**src/rtl/divmul_pkg.sv**
```systemverilog
// Shared types for the divider/multiplier pair: the per-stage pipeline word
// and the partial-product helper used by each multiplier slice.
package divmul_pkg;

   localparam int DIVIDENDLEN = 16;
   localparam int DIVISORLEN  = 8;
   localparam int PRODLEN     = DIVIDENDLEN + DIVISORLEN;

   typedef struct packed {
      logic                   valid;
      logic                   err;
      logic [DIVIDENDLEN-1:0] quotient;
      logic [DIVISORLEN-1:0]  divisor;
      logic [PRODLEN-1:0]     acc;
   } stage_t;

   // divisor shifted to the weight of one quotient bit, or zero if that bit is clear
   function automatic logic [PRODLEN-1:0] pp_term(input logic                  q_bit,
                                                  input logic [DIVISORLEN-1:0] d,
                                                  input int                    sh);
      logic [PRODLEN-1:0] w_ext;
      w_ext = PRODLEN'(d);
      return q_bit ? (w_ext << sh) : '0;
   endfunction

endpackage

```
**src/rtl/pipelinemul_mulslice.sv**
```systemverilog
// One multiplier pipeline stage: adds the partial product for quotient bit BIT
// and registers the whole stage word when the pipe advances.
module mulslice
   import divmul_pkg::*;
#(
   parameter int BIT = 0
) (
   input  logic   clock,
   input  logic   reset_n,
   input  logic   i_advance,
   input  stage_t i_stage,
   output stage_t o_stage
);

   stage_t w_next;
   stage_t r_stage;

   always_comb begin
      w_next     = i_stage;
      w_next.acc = i_stage.acc + pp_term(i_stage.quotient[BIT], i_stage.divisor, BIT);
   end

   always_ff @(posedge clock or negedge reset_n) begin
      if (!reset_n)
         r_stage <= '0;
      else if (i_advance)
         r_stage <= w_next;
   end

   assign o_stage = r_stage;

endmodule

```
**src/rtl/pipelinemul.sv**
```systemverilog
// Pipelined shift-add multiplier: product = quotient*divisor + remainder.
// Optional operand check compiled in with PIPELINEMUL_CHECK_EN.
module pipelinemul #(
   parameter int DIVIDENDLEN = 16,
   parameter int DIVISORLEN  = 8
) (
   input  logic                              clock,
   input  logic                              reset_n,
   input  logic                              in_valid,
   output logic                              in_ready,
   input  logic [DIVIDENDLEN-1:0]            quotient,
   input  logic [DIVISORLEN-1:0]             divisor,
   input  logic [DIVISORLEN-1:0]             remainder,
   output logic                              out_valid,
   input  logic                              out_ready,
   output logic [DIVIDENDLEN+DIVISORLEN-1:0] product,
   output logic                              ovf,
   output logic                              err
);
   import divmul_pkg::*;

   stage_t w_seed;
   stage_t r_seed;
   stage_t w_pipe [DIVIDENDLEN:0];
   stage_t w_last;
   logic   w_advance;
   logic   w_unused;

   // one global enable: the whole pipe freezes only when the output is full and blocked
   assign w_advance = !w_last.valid || out_ready;
   assign in_ready  = w_advance;

   always_comb begin
      w_seed          = '0;
      w_seed.valid    = in_valid;
      w_seed.quotient = quotient;
      w_seed.divisor  = divisor;
      w_seed.acc      = PRODLEN'(remainder);
`ifdef PIPELINEMUL_CHECK_EN
      w_seed.err      = (divisor == '0) || (remainder >= divisor);
`endif
   end

   always_ff @(posedge clock or negedge reset_n) begin
      if (!reset_n)
         r_seed <= '0;
      else if (w_advance)
         r_seed <= w_seed;
   end

   assign w_pipe[0] = r_seed;

   // MSB first, matching the divider's bit order
   for (genvar j = 0; j < DIVIDENDLEN; j++) begin : g_stage
      mulslice #(
         .BIT (DIVIDENDLEN-1-j)
      ) u_slice (
         .clock     (clock),
         .reset_n   (reset_n),
         .i_advance (w_advance),
         .i_stage   (w_pipe[j]),
         .o_stage   (w_pipe[j+1])
      );
   end

   assign w_last    = w_pipe[DIVIDENDLEN];
   assign out_valid = w_last.valid;
   assign product   = w_last.acc;
   assign ovf       = |w_last.acc[PRODLEN-1:DIVIDENDLEN];

`ifdef PIPELINEMUL_CHECK_EN
   assign err      = w_last.err;
   assign w_unused = ^{w_last.quotient, w_last.divisor};
`else
   assign err      = 1'b0;
   assign w_unused = ^{w_last.quotient, w_last.divisor, w_last.err};
`endif

endmodule

```
**config.mk**
```make
export PLATFORM = ihp-sg13g2
export DESIGN_NAME = pipelinemul
export DESIGN_NICKNAME = d
export VERILOG_FILES = /design/src/rtl/divmul_pkg.sv /design/src/rtl/pipelinemul_mulslice.sv /design/src/rtl/pipelinemul.sv
export SDC_FILE = /design/constraint.sdc
export NUM_CORES = 2
export LEC_CHECK = 0
export BUFFER_PORTS_ARGS = -buffer_cell sg13g2_buf_2
export CELL_PAD_IN_SITES_DETAIL_PLACEMENT = 0
export CELL_PAD_IN_SITES_GLOBAL_PLACEMENT = 1
export CORE_AREA = 24 24 438 441
export CTS_BUF_LIST = sg13g2_buf_4
export DETAILED_ROUTE_END_ITERATION = 6
export DIE_AREA = 0 0 462 465
export HOLD_SLACK_MARGIN = 0.02
export PLACE_DENSITY = 0.56
export SLEW_MARGIN = 20
export SYNTH_ARGS = -nofsm -noshare
export SYNTH_HDL_FRONTEND = slang
export SYNTH_SLANG_ARGS = --single-unit
```
**constraint.sdc**
```tcl
create_clock -name clock -period 2.3 [get_ports clock]
set_input_delay 0.115 -clock clock [delete_from_list [all_inputs] [get_ports clock]]
set_output_delay 0.115 -clock clock [all_outputs]
set_load 0.01 [all_outputs]
```
### After elaboration in Yosys (flattened, before gate mapping)

Index checks and enable logic that the tools add are counted.

| storage, ports and cells | value |
|---|---|
| logic and storage cells | 101 |
| output and inout port bits | 28 |
| register bits after elaboration | 673 |
| input port bits | 36 |

| cells by class | value |
|---|---|
| reductions and logical operators | 3 |
| muxes and demuxes | 16 |
| add/subtract/negate cells | 16 |

Operators by type and width:

| operator | number |
|---|---|
| 24-bit adder | 15 |
| 8-bit by 24-bit adder with 24-bit output | 1 |
| 23-bit two-way mux | 1 |
| 22-bit two-way mux | 1 |
| 21-bit two-way mux | 1 |
| 20-bit two-way mux | 1 |
| 19-bit two-way mux | 1 |
| 18-bit two-way mux | 1 |
| 17-bit two-way mux | 1 |
| 16-bit two-way mux | 1 |
| 15-bit two-way mux | 1 |
| 14-bit two-way mux | 1 |
| 13-bit two-way mux | 1 |
| 12-bit two-way mux | 1 |
| 11-bit two-way mux | 1 |
| 10-bit two-way mux | 1 |
| 9-bit two-way mux | 1 |
| 8-bit two-way mux | 1 |
| 8-bit OR reduction | 1 |
| 1-bit logical NOT | 1 |
| 1-bit logical OR | 1 |

### Logic depth before layout (Yosys ltp)

| logic depth | value |
|---|---|
| depth in word-level cells | 2 |
| depth in mapped cells | 13 |
| mapped depth without buffers | 9 |

### Hierarchy

Synthesis repeated with hierarchy kept, for this count alone.

| second synthesis, totals | value |
|---|---|
| cells, all modules | 3953 |
| area total of the unflattened synthesis | 76255.3 µm² |

By module, submodules not included:

| module | sequential area each (µm²) | times used | area each (µm²) | cells an instance |
|---|---|---|---|---|
| mulslice (g_stage[14].u_slice) | 2449.4 | 1 | 5143.5 | 311 |
| mulslice (g_stage[13].u_slice) | 2449.4 | 1 | 4860.8 | 263 |
| mulslice (g_stage[10].u_slice) | 2449.4 | 1 | 4860.6 | 260 |
| mulslice (g_stage[12].u_slice) | 2449.4 | 1 | 4800.8 | 262 |
| mulslice (g_stage[9].u_slice) | 2449.4 | 1 | 4737.2 | 263 |
| mulslice (g_stage[6].u_slice) | 2449.4 | 1 | 4719.0 | 256 |
| mulslice (g_stage[15].u_slice) | 2449.4 | 1 | 4650.2 | 252 |
| mulslice (g_stage[5].u_slice) | 2449.4 | 1 | 4588.5 | 240 |
| mulslice (g_stage[7].u_slice) | 2449.4 | 1 | 4492.5 | 233 |
| mulslice (g_stage[8].u_slice) | 2449.4 | 1 | 4492.4 | 224 |
| mulslice (g_stage[3].u_slice) | 2449.4 | 1 | 4488.7 | 230 |
| mulslice (g_stage[1].u_slice) | 2449.4 | 1 | 4481.5 | 227 |
| mulslice (g_stage[11].u_slice) | 2449.4 | 1 | 4432.5 | 223 |
| mulslice (g_stage[2].u_slice) | 2449.4 | 1 | 4412.5 | 218 |
| 3 more rows | - | - | - | - |

### Least setup slack after synthesis

Ideal clock, no wire load.

| timing path | value |
|---|---|
| kind | reg2reg |
| start point | register g_stage[8].u_slice.r_stage (netlist bit g_stage[8].u_slice.o_stage[6]) |
| end point | register g_stage[9].u_slice.r_stage (netlist bit g_stage[9].u_slice.o_stage[22]) |
| buffers on the path | 3 |
| cell stages (with the launch flop) | 13 |
| path slack | 0.676 ns |
| clock period less this slack | 1.624 ns |
| library setup time | 0.122 ns |
| required time | 2.178 ns |
| arrival time | 1.502 ns |
| cell sequence | dfrbpq_1 -> buf_8 -> a22oi_1 -> buf_4 -> or4_1 -> a221oi_1 -> nor2_1 -> o21ai_1 -> and4_1 -> buf_4 -> nand4_1 -> xnor2_1 -> mux2_1 |

| on the way | value |
|---|---|
| cells in the longest elaborated chain, start to end | 1 |

Ends and longest elaborated chain:

| what | line | source |
|---|---|---|
| start, declared | pipelinemul_mulslice.sv:16 | `stage_t r_stage;` |
| start signal, assigned | pipelinemul_mulslice.sv:27 | `r_stage <= w_next;` |
| 24-bit adder | pipelinemul_mulslice.sv:20 | `w_next.acc = i_stage.acc + pp_term(i_stage.quotient[BIT], i_stage.divisor, BIT);` |
| end signal, assigned | pipelinemul_mulslice.sv:27 |  |
| end, declared | pipelinemul_mulslice.sv:16 |  |

Every way passes these cells.
A chain may end at the register's enable or synchronous reset.

### Final worst setup path

| timing path | value |
|---|---|
| start point | register g_stage[12].u_slice.r_stage (netlist bit g_stage[12].u_slice.o_stage[24]) |
| end point | register g_stage[13].u_slice.r_stage (netlist bit g_stage[13].u_slice.o_stage[21]) |

| on the way | value |
|---|---|
| cells in the longest elaborated chain, start to end | 2 |

Ends and longest elaborated chain:

| what | line | source |
|---|---|---|
| start, declared | pipelinemul_mulslice.sv:16 |  |
| start signal, assigned | pipelinemul_mulslice.sv:27 |  |
| 10-bit two-way mux | divmul_pkg.sv:23 | `return q_bit ? (w_ext << sh) : '0;` |
| 24-bit adder | pipelinemul_mulslice.sv:20 |  |
| end signal, assigned | pipelinemul_mulslice.sv:27 |  |
| end, declared | pipelinemul_mulslice.sv:16 |  |

Every way passes these cells.

==> impl_metrics.json <==
{
  "status": "complete, but fails checks",
  "failed_checks": "fanout limit",
  "multiInputGateArea_um2": 24100,
  "period_share_pct": 89.9,
  "crit_fanout": 8,
  "num_rows": 109,
  "post_drt_wl_per_cell_um": 25.2,
  "peakVddDrop_uv": 12100,
  "synth-warning-count": 1,
  "clk_pin_slew_ns": 0.05,
  "required_ns": 2.76,
  "worstPathArrival_ns": 2.53,
  "finalNetCount": 3587,
  "htreeDepth": 5,
  "core_um2": 170000,
  "rr_worst_depth": 10,
  "syn_area_um2": 59600,
  "die_w_um": 462,
  "whs_ns": 0.225,
  "drt-pass1-iter-count": 4,
  "taps": 0,
  "drive_above_1_share_pct": 7.93,
  "io_pins": 64,
  "r2r-end": "g_stage[13].u_slice.o_stage[21]",
  "startpoint": "g_stage[12].u_slice.o_stage[24]",
  "placed_area_um2": 59300,
  "synthFlopType": "dfrbpq_1",
  "metal3_length_mm": 40.2,
  "p_total_mw": 43.7,
  "finalMaxSlewViolations": 0,
  "drtIter0Drc": 838,
  "dr_total_vias": 22000,
  "seq_area_um2": 31500,
  "numCtsBuffers": 170,
  "p_leak_nw": 7020,
  "drv_cap": 0,
  "rsz0062_at_grt": "false",
  "grt_pass1_wl_mm": 148,
  "area_delta_synth_final_pct": 6.44,
  "grt_remaining_overflow": 0,
  "die_h_um": 465,
  "via_per_inst": 6.09,
  "rrSetupSlack_ns": 0.23,
  "worstSetupPathType": "reg -> reg",
  "yosysSeqAreaShare_pct": 52.9,
  "synth_seq_cells": 644,
  "rr_startpoint": "g_stage[12].u_slice.o_stage[24]",
  "p_per_area_nw_per_um2": 690,
  "syn_avg_cell_area_um2": 17.8,
  "numPortBuffers": 62,
  "track_usage_pct": 5.49,
  "antenna_left": 0,
  "clk_latency_ns": 0.61,
  "tns_ns": 0,
  "antenna_found_initial": 1,
  "worst_setup_path_start_kind": "register",
  "worst_pin_slew_ns": 0.366,
  "dieArea_um2": 215000,
  "place_congestion": 0.474,
  "hp-class": "in -> reg",
  "grt_max_degree": 17,
  "fill_cells": 10600,
  "synth_cells": 3344,
  "wirelength_mm": 91.3,
  "cts_tree": "built",
  "drv_fanout": 1,
  "route.detailed.drc": 0,
  "finClkSkew_ns": 0.0206,
  "cts_buffer_depth": 4,
  "period_needed_ns": 2.07,
  "crit_end": "g_stage[13].u_slice.o_stage[21]",
  "dpl.hpwl_mm": 68.5,
  "cp-end-kind": "register",
  "synthDistinctLibCells": 32,
  "cts-root-buf": "buf_4",
  "setup_viol": 0,
  "hold_violations": 0,
  "slew-limit-headroom_pct": 85.4,
  "clock_sinks": 644,
  "syn_nets": 3380,
  "first_global_vias": 23100,
  "metal2_length_mm": 50.2,
  "fmaxAchievable_ghz": 0.484,
  "wl_metal4_um": 908,
  "n_antenna_cell": 0,
  "final_area_um2": 63400,
  "post-cts-setup-buffers": 0,
  "initial_core_util_pct": 35.0
}
-- cell usage in the layout, fill, tap and decap left out, types with 3 or more instances in the layout --
| cell | n |
|---|---|
| dfrbpq_1 | 644 |
| nand2_1 | 411 |
| mux2_1 | 350 |
| o21ai_1 | 336 |
| buf_1 | 293 |
| xnor2_1 | 198 |
| buf_4 | 182 |
| nor2_1 | 167 |
| inv_1 | 164 |
| a21oi_1 | 145 |
| nand3_1 | 101 |
| xor2_1 | 99 |
| buf_2 | 82 |
| dlygate4sd3_1 | 68 |
| nor3_1 | 50 |
| and2_1 | 48 |
| a21o_1 | 38 |
| nand4_1 | 32 |
| or2_1 | 30 |
| and3_1 | 28 |
| nor4_1 | 24 |
| a221oi_1 | 21 |
| nor2b_1 | 14 |
| or4_1 | 14 |
| a22oi_1 | 13 |
| or3_1 | 13 |
| nand2b_1 | 11 |
| and4_1 | 11 |
| nand3b_1 | 9 |
| inv_2 | 9 |
| inv_4 | 6 |
| buf_8 | 4 |
| a21oi_2 | 3 |
-- registers in the layout, indices dropped and copies added, names as in the netlist --
register	count
r_seed	33
g_stage.u_slice.o_stage	611
-- per-stage QoR --
| step | cells | setup WS (ns) | utilization, % |
|---|---|---|---|
| floorplan | 3344 | 0.676 | - |
| global placement | 3311 | 0.230 | 34.8 |
| detailed placement | 3311 | 0.238 | 34.8 |
| CTS | 3619 | 0.232 | 37.2 |
| global route | 3620 | 0.0415 | 37.2 |
| finish | 3620 | 0.233 | 37.2 |
-- synth_stat cells (24+ instances only) --
master	number	share of area (%)
a21o_1	38	0.81
a21oi_1	145	2.2
and2_1	48	0.73
and3_1	28	0.60
buf_1	351	4.3
buf_2	52	0.79
dfrbpq_1	644	53
inv_1	115	1.1
mux2_1	350	11
nand2_1	411	5.0
nand3_1	101	1.5
nand4_1	32	0.58
nor2_1	167	2.0
nor3_1	50	0.76
nor4_1	24	0.44
o21ai_1	336	5.1
or2_1	30	0.46
xnor2_1	198	4.8
xor2_1	99	2.4
-- logic make-up (layout without fill, tap and decap cells) --
kind of cell / after synthesis / in the layout / share of synthesized area [%]
other cells: 1 / 1 / 0.0122
mux: 350 / 350 / 10.7
flops: 644 / 644 / 52.9
buf+inv: 532 / 808 / 6.55
xor+xnor: 297 / 297 / 7.24
compound gates: 556 / 556 / 8.95
simple gates: 964 / 964 / 13.6
-- cell type report --
| cell class | instances | area share (%) |
|---|---|---|
| flip-flops and latches | 644 | 49.7 |
| multi-input cells | 2167 | 38.0 |
| repair buffers | 452 | 6.54 |
| clock buffers | 177 | 4.05 |
| inverters | 115 | 0.987 |
| clock inverters | 64 | 0.627 |
| tie cells | 1 | 0.0114 |
-- critical path: stages (launching register included) --
cell and delay, ns:
dfrbpq_1 0.22, nand2_1 0.09, o21ai_1 0.23, a221oi_1 0.18, nor4_1 0.33, o21ai_1 0.16
nor2_1 0.28, buf_1 0.15, nand3_1 0.09, xor2_1 0.12, o21ai_1 0.09
-- timing repair --
item | in CTS | in global routing
hold buffers | 67 | 1
endpoints found under the setup margin | 0 | 0
resized for setup | 0 | 0
hold endpoints to repair | 54 | 1
-- power breakdown --
group | internal (mW) | total [mW] | switching, mW
clock | 2.93 | 5.82 | 2.88
sequential | 22.6 | 25.9 | 3.26
combinational | 6.28 | 12.0 | 5.74
-- per-layer routing --
layer   up-vias  GRT usage [%]  part of all wire, %
Metal1    12100              -                    -
Metal2     9742           13.5                   55
Metal3      186           8.91                   44
Metal4        2              0                 0.99
Metal5        -              0                0.015
-- how the worst min path moves through the flow --
stage                              startpoint                              to  slack (ns)  cells past startpoint
2_1_floorplan                         reset_n   g_stage[0].u_slice.o_stage[0]        0.21                      0
3_3_place_gp   g_stage[15].u_slice.o_stage[8]  g_stage[15].u_slice.o_stage[8]        0.27                      2
3_5_place_dp   g_stage[15].u_slice.o_stage[9]  g_stage[15].u_slice.o_stage[9]        0.27                      2
4_1_cts                           quotient[0]                      r_seed[32]        0.03                      3
5_1_grt                             out_ready  g_stage[2].u_slice.o_stage[23]        0.15                      6
6_report                            out_ready  g_stage[2].u_slice.o_stage[23]        0.22                      6
Power figures use the tool's default switching activity.
